$ cat src/rtl/dm_bus_arbiter_if.sv
// Data-memory port bundle: CPU and DMA requesters plus the memory handshake.
// The arbiter takes the master view; requesters and memory take the slave view.
interface dm_bus_arbiter_if;
    logic        cpu_req;
    logic        cpu_we;
    logic [31:0] cpu_addr;
    logic [3:0]  cpu_byteen;
    logic [31:0] cpu_wdata;
    logic        cpu_done;
    logic [31:0] cpu_rdata;
    logic        cpu_stall;
    logic        dma_req;
    logic        dma_we;
    logic [31:0] dma_addr;
    logic [3:0]  dma_byteen;
    logic [31:0] dma_wdata;
    logic        dma_done;
    logic [31:0] dma_rdata;
    logic        bus_err;
    logic        mem_req;
    logic        mem_we;
    logic [31:0] mem_addr;
    logic [3:0]  mem_byteen;
    logic [31:0] mem_wdata;
    logic        mem_ack;
    logic [31:0] mem_rdata;

    modport master (
        input  cpu_req, cpu_we, cpu_addr, cpu_byteen, cpu_wdata,
        input  dma_req, dma_we, dma_addr, dma_byteen, dma_wdata,
        input  mem_ack, mem_rdata,
        output cpu_done, cpu_rdata, cpu_stall,
        output dma_done, dma_rdata, bus_err,
        output mem_req, mem_we, mem_addr, mem_byteen, mem_wdata
    );

    modport slave (
        output cpu_req, cpu_we, cpu_addr, cpu_byteen, cpu_wdata,
        output dma_req, dma_we, dma_addr, dma_byteen, dma_wdata,
        output mem_ack, mem_rdata,
        input  cpu_done, cpu_rdata, cpu_stall,
        input  dma_done, dma_rdata, bus_err,
        input  mem_req, mem_we, mem_addr, mem_byteen, mem_wdata
    );
endinterface

$ cat src/rtl/dm_bus_arbiter.sv
// Data-memory port arbiter between the CPU M-stage and the DMA/debug master.
// One latched transaction at a time, round-robin on ties, with ack timeout.
module dm_bus_arbiter #(
    parameter int TIMEOUT = 64
) (
    input logic              clk,
    input logic              reset,
    dm_bus_arbiter_if.master bus
);
    localparam int CW = $clog2(TIMEOUT) + 1;
    localparam logic [CW-1:0] CNT_LAST = CW'(TIMEOUT - 1);
    localparam logic [CW-1:0] CNT_MAX  = '1;

    typedef enum logic { S_IDLE, S_WAIT } state_e;
    typedef enum logic { OWN_CPU, OWN_DMA } owner_e;

    state_e        state_q, state_d;
    owner_e        last_grant_q, last_grant_d;
    logic [CW-1:0] cnt_q, cnt_d;
    logic          mem_req_q, mem_req_d;
    logic          mem_we_q, mem_we_d;
    logic [31:0]   mem_addr_q, mem_addr_d;
    logic [3:0]    mem_byteen_q, mem_byteen_d;
    logic [31:0]   mem_wdata_q, mem_wdata_d;
    logic          cpu_done_q, cpu_done_d;
    logic          dma_done_q, dma_done_d;
    logic          bus_err_q, bus_err_d;
    logic [31:0]   cpu_rdata_q, cpu_rdata_d;
    logic [31:0]   dma_rdata_q, dma_rdata_d;
    logic          pick_cpu, pick_dma, done_cycle;

    // Ties go to whoever was not served last.
    assign pick_cpu   = bus.cpu_req & (~bus.dma_req | (last_grant_q == OWN_DMA));
    assign pick_dma   = bus.dma_req & (~bus.cpu_req | (last_grant_q == OWN_CPU));
    assign done_cycle = cpu_done_q | dma_done_q;

    always_comb begin
        state_d      = state_q;
        last_grant_d = last_grant_q;
        cnt_d        = cnt_q;
        mem_req_d    = mem_req_q;
        mem_we_d     = mem_we_q;
        mem_addr_d   = mem_addr_q;
        mem_byteen_d = mem_byteen_q;
        mem_wdata_d  = mem_wdata_q;
        cpu_done_d   = 1'b0;
        dma_done_d   = 1'b0;
        bus_err_d    = 1'b0;
        cpu_rdata_d  = cpu_rdata_q;
        dma_rdata_d  = dma_rdata_q;
        unique case (state_q)
            S_IDLE: begin
                mem_req_d = 1'b0;
                // The owner still holds req during its done cycle; skip it.
                if (!done_cycle) begin
                    unique case (1'b1)
                        pick_cpu: begin
                            state_d      = S_WAIT;
                            last_grant_d = OWN_CPU;
                            cnt_d        = '0;
                            mem_req_d    = 1'b1;
                            mem_we_d     = bus.cpu_we;
                            mem_addr_d   = bus.cpu_addr & 32'hFFFF_FFFC;
                            mem_byteen_d = bus.cpu_we ? bus.cpu_byteen : 4'b0000;
                            mem_wdata_d  = bus.cpu_wdata;
                        end
                        pick_dma: begin
                            state_d      = S_WAIT;
                            last_grant_d = OWN_DMA;
                            cnt_d        = '0;
                            mem_req_d    = 1'b1;
                            mem_we_d     = bus.dma_we;
                            mem_addr_d   = bus.dma_addr & 32'hFFFF_FFFC;
                            mem_byteen_d = bus.dma_we ? bus.dma_byteen : 4'b0000;
                            mem_wdata_d  = bus.dma_wdata;
                        end
                        default: ;
                    endcase
                end
            end
            S_WAIT: begin
                cnt_d = (cnt_q == CNT_MAX) ? cnt_q : cnt_q + CW'(1);
                if (bus.mem_ack) begin
                    state_d   = S_IDLE;
                    mem_req_d = 1'b0;
                    if (last_grant_q == OWN_CPU) begin
                        cpu_done_d  = 1'b1;
                        cpu_rdata_d = bus.mem_rdata;
                    end else begin
                        dma_done_d  = 1'b1;
                        dma_rdata_d = bus.mem_rdata;
                    end
                end else if (cnt_q == CNT_LAST) begin
                    state_d   = S_IDLE;
                    mem_req_d = 1'b0;
                    bus_err_d = 1'b1;
                    if (last_grant_q == OWN_CPU) begin
                        cpu_done_d  = 1'b1;
                        cpu_rdata_d = 32'h0;
                    end else begin
                        dma_done_d  = 1'b1;
                        dma_rdata_d = 32'h0;
                    end
                end
            end
        endcase
    end

    always_ff @(posedge clk or negedge reset) begin
        if (!reset) begin
            state_q      <= S_IDLE;
            last_grant_q <= OWN_DMA;
            cnt_q        <= '0;
            mem_req_q    <= 1'b0;
            mem_we_q     <= 1'b0;
            mem_addr_q   <= 32'h0;
            mem_byteen_q <= 4'b0000;
            mem_wdata_q  <= 32'h0;
            cpu_done_q   <= 1'b0;
            dma_done_q   <= 1'b0;
            bus_err_q    <= 1'b0;
            cpu_rdata_q  <= 32'h0;
            dma_rdata_q  <= 32'h0;
        end else begin
            state_q      <= state_d;
            last_grant_q <= last_grant_d;
            cnt_q        <= cnt_d;
            mem_req_q    <= mem_req_d;
            mem_we_q     <= mem_we_d;
            mem_addr_q   <= mem_addr_d;
            mem_byteen_q <= mem_byteen_d;
            mem_wdata_q  <= mem_wdata_d;
            cpu_done_q   <= cpu_done_d;
            dma_done_q   <= dma_done_d;
            bus_err_q    <= bus_err_d;
            cpu_rdata_q  <= cpu_rdata_d;
            dma_rdata_q  <= dma_rdata_d;
        end
    end

    assign bus.mem_req    = mem_req_q;
    assign bus.mem_we     = mem_we_q;
    assign bus.mem_addr   = mem_addr_q;
    assign bus.mem_byteen = mem_byteen_q;
    assign bus.mem_wdata  = mem_wdata_q;
    assign bus.cpu_done   = cpu_done_q;
    assign bus.dma_done   = dma_done_q;
    assign bus.bus_err    = bus_err_q;
    assign bus.cpu_rdata  = cpu_rdata_q;
    assign bus.dma_rdata  = dma_rdata_q;
    assign bus.cpu_stall  = bus.cpu_req & ~cpu_done_q;
endmodule

$ cat src/flat_wrapper.sv
// flat-port wrapper written by rule: the top's interface ports become plain ports
module dm_bus_arbiter_flat 
#(
    parameter int TIMEOUT = 64
)
  (clk, reset, bus_cpu_req, bus_cpu_we, bus_cpu_addr, bus_cpu_byteen, bus_cpu_wdata, bus_dma_req, bus_dma_we, bus_dma_addr, bus_dma_byteen, bus_dma_wdata, bus_mem_ack, bus_mem_rdata, bus_cpu_done, bus_cpu_rdata, bus_cpu_stall, bus_dma_done, bus_dma_rdata, bus_bus_err, bus_mem_req, bus_mem_we, bus_mem_addr, bus_mem_byteen, bus_mem_wdata);
  dm_bus_arbiter_if bus_i ();
  input logic clk;
  input logic reset;
  input wire logic [$bits(bus_i.cpu_req)-1:0] bus_cpu_req;
  input wire logic [$bits(bus_i.cpu_we)-1:0] bus_cpu_we;
  input wire logic [$bits(bus_i.cpu_addr)-1:0] bus_cpu_addr;
  input wire logic [$bits(bus_i.cpu_byteen)-1:0] bus_cpu_byteen;
  input wire logic [$bits(bus_i.cpu_wdata)-1:0] bus_cpu_wdata;
  input wire logic [$bits(bus_i.dma_req)-1:0] bus_dma_req;
  input wire logic [$bits(bus_i.dma_we)-1:0] bus_dma_we;
  input wire logic [$bits(bus_i.dma_addr)-1:0] bus_dma_addr;
  input wire logic [$bits(bus_i.dma_byteen)-1:0] bus_dma_byteen;
  input wire logic [$bits(bus_i.dma_wdata)-1:0] bus_dma_wdata;
  input wire logic [$bits(bus_i.mem_ack)-1:0] bus_mem_ack;
  input wire logic [$bits(bus_i.mem_rdata)-1:0] bus_mem_rdata;
  output wire logic [$bits(bus_i.cpu_done)-1:0] bus_cpu_done;
  output wire logic [$bits(bus_i.cpu_rdata)-1:0] bus_cpu_rdata;
  output wire logic [$bits(bus_i.cpu_stall)-1:0] bus_cpu_stall;
  output wire logic [$bits(bus_i.dma_done)-1:0] bus_dma_done;
  output wire logic [$bits(bus_i.dma_rdata)-1:0] bus_dma_rdata;
  output wire logic [$bits(bus_i.bus_err)-1:0] bus_bus_err;
  output wire logic [$bits(bus_i.mem_req)-1:0] bus_mem_req;
  output wire logic [$bits(bus_i.mem_we)-1:0] bus_mem_we;
  output wire logic [$bits(bus_i.mem_addr)-1:0] bus_mem_addr;
  output wire logic [$bits(bus_i.mem_byteen)-1:0] bus_mem_byteen;
  output wire logic [$bits(bus_i.mem_wdata)-1:0] bus_mem_wdata;
  assign bus_i.cpu_req = bus_cpu_req;
  assign bus_i.cpu_we = bus_cpu_we;
  assign bus_i.cpu_addr = bus_cpu_addr;
  assign bus_i.cpu_byteen = bus_cpu_byteen;
  assign bus_i.cpu_wdata = bus_cpu_wdata;
  assign bus_i.dma_req = bus_dma_req;
  assign bus_i.dma_we = bus_dma_we;
  assign bus_i.dma_addr = bus_dma_addr;
  assign bus_i.dma_byteen = bus_dma_byteen;
  assign bus_i.dma_wdata = bus_dma_wdata;
  assign bus_i.mem_ack = bus_mem_ack;
  assign bus_i.mem_rdata = bus_mem_rdata;
  assign bus_cpu_done = bus_i.cpu_done;
  assign bus_cpu_rdata = bus_i.cpu_rdata;
  assign bus_cpu_stall = bus_i.cpu_stall;
  assign bus_dma_done = bus_i.dma_done;
  assign bus_dma_rdata = bus_i.dma_rdata;
  assign bus_bus_err = bus_i.bus_err;
  assign bus_mem_req = bus_i.mem_req;
  assign bus_mem_we = bus_i.mem_we;
  assign bus_mem_addr = bus_i.mem_addr;
  assign bus_mem_byteen = bus_i.mem_byteen;
  assign bus_mem_wdata = bus_i.mem_wdata;
  dm_bus_arbiter #(.TIMEOUT(TIMEOUT)) u_core (.clk(clk), .reset(reset), .bus(bus_i));
endmodule
$ cat config.mk
export PLATFORM = ihp-sg13g2
export DESIGN_NAME = dm_bus_arbiter_flat
export DESIGN_NICKNAME = d
export VERILOG_FILES = /design/src/rtl/dm_bus_arbiter_if.sv /design/src/rtl/dm_bus_arbiter.sv /design/src/flat_wrapper.sv
export SDC_FILE = /design/constraint.sdc
export NUM_CORES = 1
export LEC_CHECK = 0
export BUFFER_PORTS_ARGS = -buffer_cell sg13g2_buf_2
export CAP_MARGIN = 20
export CORE_ASPECT_RATIO = 0.5
export CORE_MARGIN = 20
export CORE_UTILIZATION = 40
export CTS_CLUSTER_DIAMETER = 150
export DETAILED_ROUTE_END_ITERATION = 8
export PLACE_DENSITY = 0.69
export SLEW_MARGIN = 20
export SYNTH_ARGS = -nofsm -noshare
export SYNTH_HDL_FRONTEND = slang
export SYNTH_SLANG_ARGS = --single-unit
$ cat constraint.sdc
create_clock -name clk -period 1.25 [get_ports clk]
set_input_delay 0.25 -clock clk [delete_from_list [all_inputs] [get_ports clk]]
set_output_delay 0.25 -clock clk [all_outputs]
set_load 0.03 [all_outputs]
==> impl_metrics.yaml, run 1 <==
placement:
  dpl_cell_area_mm2: 0.01508
  dp_hpwl_mm: 24.74
  io_buffer_count: 306
  routabilityCongestion: 0.5115
grt:
  grt_overflow_total: 0
  grt_max_degree: 17
  gr-usage-metal2_pct: 24.47
  use_metal4_pct: 0.1697
  grt_busiest_layer: "Metal2"
  grt_pass1_vias: 5712
  antenna_found_initial: 0
  grt_pass1_wl_mm: 44.08
  grt_use_total_pct: 8.332
  metal3_usage_pct: 10.39
cts:
  clk_latency_ns: 0.36
  htree_levels: 5
  cts_buffers: 49
  cts.clk_slew.worst_paths_ns: 0.03
  cts-root-buf: "buf_8"
  cts_num_sinks: 144
  hold_buffers: 0
  tritoncts: "built"
  cts_buffer_depth: 3
logic_synthesis:
  yosys.area.top_type_share_pct: 58.14
  synthesis.area_mm2: 0.01213
  synth_warnings: 1
  synth.top_cells.by_area: "dfrbpq_1, mux2_1, a21o_1"
  synth_seq_area_share_pct: 58.14
  yosys.area.top_type: "dfrbpq_1"
  yosysUniqueCellTypes: 28
  syn_inst: 514
  ys_ff_latch: 144
  avgSynthCellArea_um2: 23.60
job:
  cap_violations: 0
cells_and_area:
  register_area_mm2: 0.007054
  num_antenna_cells: 0
  post-route-util_pct: 57.98
  multi_input_area_mm2: 0.004326
  fillCellCount: 1545
  syn2layout_area_growth_pct: 37.61
  drive_gt1_share_pct: 43.35
  fin_nets: 1093
  final_area_mm2: 0.01670
routing:
  dr.pass1.iters: 4
  antenna_left: 0
  drc: 0
  wl_metal2_mm: 19.52
  viasPerCell: 5.634
  vias: 5251
  drt-initial-drc-count: 210
  drt-wirelength-per-cell_um: 32.40
  metal4WireLength_um: 477
  wl_mm: 30.20
  dr_wl_metal3_mm: 10.20
timing:
  fin_crit_ns: 1.184
  max_freq_mhz: 844.6
  hold_viol: 0
  slew-limit-headroom_pct: 89.61
  setup_violations: 0
  final.setup.tns_ns: 0
  slew_violations: 0
  fin_crit_sh_pct: 94.72
  clock_skew_ns: 0.007376
  worst_slew_pin_slew_ns: 0.2606
  grt_setup_unrepaired: "yes"
  drv_fanout: 1
power_and_ir_drop:
  p_leak_nw: 887.8
  vdd_drop_max_v: 0.01144
  power_density_mw_per_mm2: 1350
setup_path:
  critical_path_arrival_ns: 1.42
  cp_cell_sequence: "nand4_1 > buf_1 > nor4_2 > nor3_1 > mux2_1"
  crit_cells: 5
  crit_required_ns: 1.49
  critPathCaptureType: "register"
  critPathMaxFanout: 5
  r2r_setup_slack_ns: 0.07
  critPathKind: "reg -> reg"
  critical_path.slowest_cell: "nor4_2"
  slowest_delay_ns: 0.23
  worst_r2r_path_depth: 5
  crit_family: "simple AND/OR/NAND/NOR gates"
  startpoint_type: "register"
  crit_buf_inv: 1
floorplanning:
  tapCellCount: 0
  core_region_area_mm2: 0.02880
  ios: 313
  dieHeight_um: 163.2
  start_util_pct: 42.13
  die-area_mm2: 0.04671
  die_x_um: 286.3
  rows: 31
min_path:
  hold_path_depth: 3
  min_path_type: "in -> reg"
status:
  status: "finished, violations left"
  failed_checks: "max-fanout violations"
## through the flow
step	instances	setup slack, ns	hold WS, ns	power, mW
floorplan	515	0.1655	0.2652	14.74
global placement	866	0.03139	0.2820	17.03
detailed placement	866	0.01957	0.2879	17.18
CTS	931	0.009565	0.09177	22.73
global route	932	-0.02413	0.08850	23.46
finish	932	0.06596	0.1054	22.54
## routing by layer
layer	share of wire (%)	vias to the layer above
Metal1	-	2725
Metal3	34	70
Metal5	0	-
Metal2	65	2456
Metal4	1.6	0
## power breakdown
part	switching [mW]	internal (mW)
logic	3.93	3.23
registers	0.688	9.20
clock network	1.66	3.83
total	6.28	16.3
## cell usage in the layout, fill, tap and decap left out
cell type / n
nor3_1: 4
nor3_2: 2
nor4_1: 3
nor4_2: 1
buf_1: 39
xnor2_1: 1
nand4_1: 2
a21oi_1: 10
mux2_1: 125
nor2b_1: 3
nand3_1: 3
o21ai_1: 9
or2_1: 1
buf_16: 16
nor2_1: 9
tielo: 2
a22oi_1: 4
buf_8: 43
nand2b_1: 2
and3_1: 2
nand2_1: 3
inv_1: 26
a21o_1: 66
dfrbpq_1: 144
buf_4: 8
a21oi_2: 1
buf_2: 333
and2_1: 70
## Yosys cell counts
cell / count
and3_1: 2
mux2_1: 125
nand2b_1: 2
inv_1: 10
a21oi_1: 10
a22oi_1: 4
nor3_2: 2
nor2b_1: 3
tielo: 1
nor3_1: 4
a21oi_2: 1
buf_16: 5
nor4_2: 1
nor4_1: 3
nand4_1: 2
dfrbpq_1: 144
buf_2: 13
nor2_1: 9
nand2_1: 3
buf_1: 6
or2_1: 1
o21ai_1: 9
nand3_1: 3
and2_1: 70
buf_4: 3
buf_8: 11
a21o_1: 66
xnor2_1: 1
## flip-flops by register name (all words and copies together) (netlist names), 4 cells and up
signal,flops
u_core.cnt_q,7
u_core.bus.mem_addr,30
u_core.bus.cpu_rdata,32
u_core.bus.mem_byteen,4
u_core.bus.mem_wdata,32
u_core.bus.dma_rdata,32
## path summary, 6_finish.rpt
check,start,endpoint
worst min register to register,u_core.cnt_q[6]$_DFFE_PN0P_,u_core.bus.bus_err$_DFF_PN0_
worst max register to register,u_core.cnt_q[2]$_DFFE_PN0P_,u_core.cnt_q[1]$_DFFE_PN0P_
max in group asynchronous,reset,u_core.bus.dma_rdata[12]$_DFFE_PN0P_
worst max-delay path,u_core.cnt_q[2]$_DFFE_PN0P_,u_core.cnt_q[1]$_DFFE_PN0P_
min in group asynchronous,reset,u_core.bus.mem_wdata[4]$_DFFE_PN0P_
worst min-delay path,bus_cpu_byteen[0],u_core.bus.mem_byteen[0]$_DFFE_PN0P_
## worst min-delay path: cells and delay by family
family,cells,cell delay [ns]
AOI/OAI and AO/OA,2,0.12
buffers and inverters,1,0.06
## area by class of cell
class | instances | share of cell area, %
Tie cell | 2 | 0.08694
Clock inverter | 16 | 0.5216
Clock buffer | 49 | 9.009
Inverter | 10 | 0.3260
Sequential cell | 144 | 42.25
Timing Repair Buffer | 390 | 21.90
Multi-Input combinational cell | 321 | 25.91
## repair_timing
action	in CTS	in global routing
setup buffers	0	1
endpoints found under the setup margin	0	37
endpoints found under the hold margin	0	0
resized for setup	0	5
## kinds of logic (layout without fill, tap and decap cells)
group                  count (synthesis)  after routing  share of synthesized area, %
flip-flops                           144            144                         58.14
AO/OA/AOI/OAI                         90             90                         8.807
multiplexers                         125            125                         18.69
buffers and inverters                 48            465                         6.146
other                                  1              2                       0.05982
AND/OR/NAND/NOR                      105            105                         8.031
XOR/XNOR                               1              1                        0.1196
(Power assumes the default switching activity.)
==> run 2: changes to the inputs <==
ABC_AREA = 1   (was default)
PLACE_DENSITY = 0.68   (was 0.69)
==> impl_metrics.yaml, run 2 <==
status:
  status: "finished, violations left"
  failed_checks: "max-fanout violations"
routing:
  viasPerCell: 5.778
  vias: 6882
  drc: 0
  antenna_left: 0
  wl_mm: 34.89
  drt-initial-drc-count: 413
  drt-wirelength-per-cell_um: 29.29
  dr.pass1.iters: 5
cts:
  hold_buffers: 0
  clk_latency_ns: 0.36
  cts_buffer_depth: 3
  htree_levels: 5
  cts.clk_slew.worst_paths_ns: 0.03
  tritoncts: "built"
  cts_num_sinks: 144
  cts-root-buf: "buf_8"
  cts_buffers: 49
setup_path:
  r2r-start: "u_core.cnt_q[1]$_DFFE_PN0P_"
  r2r_setup_slack_ns: 0.04
  critPathKind: "reg -> reg"
  worst_r2r_path_depth: 9
  startpoint_type: "register"
  critPathMaxFanout: 7
  r2r_end: "u_core.bus.dma_rdata[1]$_DFFE_PN0P_"
  crit_required_ns: 1.50
  critical_path_arrival_ns: 1.45
  critPathCaptureType: "register"
timing:
  slew-limit-headroom_pct: 90.35
  max_freq_mhz: 828.6
  grt_setup_unrepaired: "yes"
  slew_violations: 0
  fin_crit_sh_pct: 96.55
  hold_viol: 0
  setup_violations: 0
  clock_skew_ns: 0.007038
  fin_crit_ns: 1.207
  layout_setup_ws_ns: 0.04308
  worst_slew_pin_slew_ns: 0.2420
  final.setup.tns_ns: 0
  drv_fanout: 1
logic_synthesis:
  synth.top_cells.by_area: "dfrbpq_1, nand2_2, nand4_1"
  yosys.area.top_type_share_pct: 56.72
  yosysUniqueCellTypes: 18
  synth.most_common_cell: "dfrbpq_1"
  ys_ff_latch: 144
  synth_seq_area_share_pct: 56.72
  syn_inst: 723
  yosys.area.top_type: "dfrbpq_1"
  synthesis.area_mm2: 0.01244
  ys.flop_type: "dfrbpq_1"
  avgSynthCellArea_um2: 17.21
  yosys-top-cells-count: "dfrbpq_1, nand2_2, nand2_1"
  synth_warnings: 1
cells_and_area:
  final_common_cell: "buf_2"
  fillCellCount: 1640
  fin_nets: 1352
  drive_gt1_share_pct: 45.34
  num_antenna_cells: 0
  syn2layout_area_growth_pct: 42.90
  final_area_mm2: 0.01778
  final_cell_mix: "buf_2, dfrbpq_1, nand2_2, buf_1, inv_1"
placement:
  dp_hpwl_mm: 28.48
  post-place-ws_ns: -0.1691
  routabilityCongestion: 0.5269
  io_buffer_count: 306
  dpl_cell_area_mm2: 0.01593
floorplanning:
  die-area_mm2: 0.04766
  ios: 313
  rows: 32
  die_x_um: 289.4
  core_region_area_mm2: 0.03013
  start_util_pct: 41.28
  dieHeight_um: 164.7
  tapCellCount: 0
power_and_ir_drop:
  p_leak_nw: 911.8
  power_density_mw_per_mm2: 1317
  vdd_drop_max_v: 0.02809
job:
  cap_violations: 0
min_path:
  min_path_type: "in -> reg"
  worstHoldEndpoint: "u_core.bus.bus_err$_DFF_PN0_"
  hold_path_depth: 2
  hp-start: "bus_mem_ack"
grt:
  grt_pass1_wl_mm: 51.10
  grt_max_degree: 17
  grt_pass1_vias: 6976
  grt_use_total_pct: 9.397
  antenna_found_initial: 0
  grt_overflow_total: 0
## run 2: cell types whose count changed in the layout (fill, tap and decap cells not counted), sizes merged, moves of 66 or more
cell   delta
inv      +69
and2     -70
nand2   +202
a21o     -66
mux2    -125
buf      +74
## run 2: area by class of cell
| type | instances | area (µm²) | area share, % |
|---|---|---|---|
| sequential | 144 | 7060 | 39.72 |
| timing repair buffer | 464 | 4411 | 24.81 |
| multi-input combinational | 437 | 4267 | 24.01 |
| clock buffer | 49 | 1504 | 8.462 |
| inverter | 79 | 431.8 | 2.429 |
| clock inverter | 16 | 87.09 | 0.4899 |
| tie | 2 | 14.52 | 0.08166 |
## run 2: cell families (layout without fill, tap and decap cells)
| kind of cell | Yosys count | count (layout) | synth area share, % |
|---|---|---|---|
| other cells | 1 | 2 | 0.05835 |
| compound gates | 149 | 149 | 11.81 |
| buf+inv | 141 | 608 | 9.045 |
| simple gates | 288 | 288 | 22.36 |
| flops | 144 | 144 | 56.72 |
## run 2: power breakdown
group / internal [mW] / total (mW) / switching, mW
Combinational: 2.99 / 7.93 / 4.94
Sequential: 9.18 / 9.99 / 0.804
Clock: 3.83 / 5.50 / 1.67
## run 2: worst max-delay path: stages (launching register included)
cell      delay [ns]
dfrbpq_2        0.20
nand2_2         0.07
nor3_2          0.11
nand4_1         0.17
nand2_2         0.09
nand3_1         0.15
buf_4           0.14
buf_8           0.09
nand2_1         0.04
nand2_1         0.04
## run 2: stage by stage
step	utilization, %	cells	hold slack, ns	total power, mW
floorplan	-	724	0.2766	14.55
global placement	52.81	1107	0.2746	17.60
detailed placement	52.85	1109	0.2774	17.81
CTS	58.22	1177	0.03123	23.37
global route	58.99	1191	0.03383	24.50
finish	58.99	1191	0.05370	23.42
## run 2: worst max-delay path by stage
stage	slack, ns	startpoint	endpoint	depth (start not counted)
6_report	0.04	u_core.cnt_q[1]$_DFFE_PN0P_	u_core.bus.dma_rdata[1]$_DFFE_PN0P_	9
5_1_grt	-0.05	u_core.cnt_q[1]$_DFFE_PN0P_	u_core.bus.dma_rdata[21]$_DFFE_PN0P_	9
4_1_cts	0.001	u_core.bus.cpu_done$_DFF_PN0_	u_core.bus.mem_wdata[24]$_DFFE_PN0P_	8
3_5_place_dp	-0.17	bus_cpu_req	u_core.bus.mem_byteen[1]$_DFFE_PN0P_	10
3_3_place_gp	0.03	bus_cpu_req	u_core.bus.mem_byteen[1]$_DFFE_PN0P_	8
2_1_floorplan	0.13	u_core.cnt_q[0]$_DFFE_PN0P_	u_core.bus.cpu_rdata[12]$_DFFE_PN0P_	9
## run 2: timing repair
| item | in CTS | in global routing |
|---|---|---|
| resized for setup | 2 | 21 |
| setup buffers | 3 | 14 |
| pin swaps | 1 | 5 |
| setup endpoints to repair | 6 | 102 |
## run 2: metal layers
layer / GRT usage [%] / routed length [µm]
Metal5: 0 / 0
Metal4: 0.3852 / 1694
Metal3: 11.82 / 11940
Metal2: 27.55 / 21250
==> run 3: changes to the inputs <==
RECOVER_POWER = 100   (was default)
==> impl_metrics.yaml, run 3 (synthesis results as in run 2) <==
timing:
  grt_setup_unrepaired: "yes"
  hold-worst-slack_ns: 0.05390
  clock_skew_ns: 0.006384
  worst_slew_pin_slew_ns: 0.2540
  fin_crit_ns: 1.208
  hold_viol: 0
  drv_fanout: 1
  max_freq_mhz: 828.1
  layout_setup_ws_ns: 0.04240
  fin_crit_sh_pct: 96.61
  slew_violations: 0
  setup_violations: 0
  slew-limit-headroom_pct: 89.87
floorplanning:
  die_x_um: 289.4
  ios: 313
  start_util_pct: 41.28
  dieHeight_um: 164.7
  core_region_area_mm2: 0.03013
  die-area_mm2: 0.04766
  rows: 32
  tapCellCount: 0
status:
  failed_checks: "max-fanout violations"
  status: "finished, violations left"
placement:
  dp_hpwl_mm: 28.48
  post-place-ws_ns: -0.1691
  routabilityCongestion: 0.5269
  io_buffer_count: 306
setup_path:
  crit_required_ns: 1.50
  cp_cell_sequence: "nand2_2 > nor3_2 > nand4_1 > nand2_2 > nand3_1 > buf_4 > buf_8 > nand2_1 > nand2_1"
  crit_family: "simple AND/OR/NAND/NOR gates"
  crit_buf_inv: 2
  critPathMaxFanout: 7
  critical_path.slowest_cell: "dfrbpq_2"
  critPathKind: "reg -> reg"
  slowest_delay_ns: 0.20
  startpoint_type: "register"
  critPathCaptureType: "register"
  critical_path_arrival_ns: 1.45
power_and_ir_drop:
  clkPwrFrac_pct: 23.9
  switching_share_pct: 32.08
  seq_power_share_pct: 43.3
  vdd_drop_max_v: 0.02880
  internal_power_mw: 15.61
  power_density_mw_per_mm2: 1312
  p_leak_nw: 911.2
  switchingPower_mw: 7.371
  finalPower_mw: 22.98
  power_frac_comb_pct: 32.7
routing:
  wl_metal2_mm: 21.44
  dr_wl_metal3_mm: 11.96
  drt-wirelength-per-cell_um: 29.21
  metal4WireLength_mm: 1.379
  viasPerCell: 5.759
  dr.pass1.iters: 5
  drt-initial-drc-count: 388
  antenna_left: 0
  vias: 6859
  wl_mm: 34.79
  drc: 0
cts:
  htree_levels: 5
  cts.clk_slew.worst_paths_ns: 0.03
  cts_buffers: 49
  cts_buffer_depth: 3
  hold_buffers: 0
  clk_latency_ns: 0.36
  cts_num_sinks: 144
  cts-root-buf: "buf_8"
  tritoncts: "built"
cells_and_area:
  num_antenna_cells: 0
  fin_nets: 1352
  fillCellCount: 1700
  drive_gt1_share_pct: 33.92
  syn2layout_area_growth_pct: 40.75
  final_cell_mix: "buf_1, buf_2, dfrbpq_1, nand2_2, inv_1"
  final_common_cell: "buf_1"
job:
  cap_violations: 0
grt:
  grt_overflow_total: 0
  grt_use_total_pct: 9.397
  grt_pass1_vias: 6976
  grt_max_degree: 17
  antenna_found_initial: 0
  grt_pass1_wl_mm: 51.10
min_path:
  min_path_type: "in -> reg"
==> run 3: changes by cell type in the layout (fill, tap and decap cells not counted) <==
| cell | delta |
|---|---|
| buf_8 | -1 |
| buf_4 | -1 |
| buf_1 | +136 |
| buf_2 | -134 |
==> run 3: metal layers <==
layer   up-vias  part of all wire (%)  global-route usage (%)
Metal1     3476                     -                       -
Metal3      170                    34                   11.82
Metal4        4                   4.0                  0.3852
Metal2     3209                    62                   27.55
Metal5        -                 0.026                       0
==> run 3: area by class of cell <==
class                   instances  area, µm²  share of cell area, %
multi-input cells             437       4267                  24.37
flip-flops and latches        144       7060                  40.32
tie cells                       2      14.52                0.08290
clock inverters                16      87.09                 0.4974
repair buffers                464       4144                  23.67
inverters                      79      431.8                  2.466
clock buffers                  49       1504                  8.591
==> run 3: path summary, 6_finish.rpt <==
kind | slack, ns | to | from | depth (start not counted)
worst max-delay path | 0.04 | u_core.bus.dma_rdata[1]$_DFFE_PN0P_ | u_core.cnt_q[1]$_DFFE_PN0P_ | 9
worst min-delay path | 0.05 | u_core.bus.bus_err$_DFF_PN0_ | bus_mem_ack | 2
worst max register to register | 0.04 | u_core.bus.dma_rdata[1]$_DFFE_PN0P_ | u_core.cnt_q[1]$_DFFE_PN0P_ | 9
worst min register to register | 0.28 | u_core.bus.dma_rdata[7]$_DFFE_PN0P_ | u_core.bus.dma_rdata[7]$_DFFE_PN0P_ | 2
max in group asynchronous | 0.42 | u_core.bus.mem_wdata[31]$_DFFE_PN0P_ | reset | 3
min in group asynchronous | 0.25 | u_core.bus.mem_wdata[27]$_DFFE_PN0P_ | reset | 1
==> run 3: power by group through the flow <==
stage               clock network, mW  registers, mW  logic, mW
floorplan                           0           11.7       2.84
global placement                    0           9.98       7.62
detailed placement                  0           10.0       7.78
CTS                              5.56           9.99       7.82
global route                     5.77           10.1       8.18
finish                           5.50           9.96       7.53
==> run 3: timing repair <==
action	CTS	global route
pin swaps	1	5
resized for setup	2	21
setup buffers	3	14
setup endpoints to repair	6	102
hold endpoints to repair	0	0
==> run 3: through the flow <==
step | TNS, ns | instances | instance area, µm² | util [%]
after global placement | 0 | 1107 | 15910 | 52.81
after floorplan | 0 | 724 | 12450 | -
after global routing | -1.709 | 1191 | 17510 | 58.10
final | 0 | 1191 | 17510 | 58.10
after detailed placement | -1.512 | 1109 | 15930 | 52.85
after CTS | 0 | 1177 | 17540 | 58.22
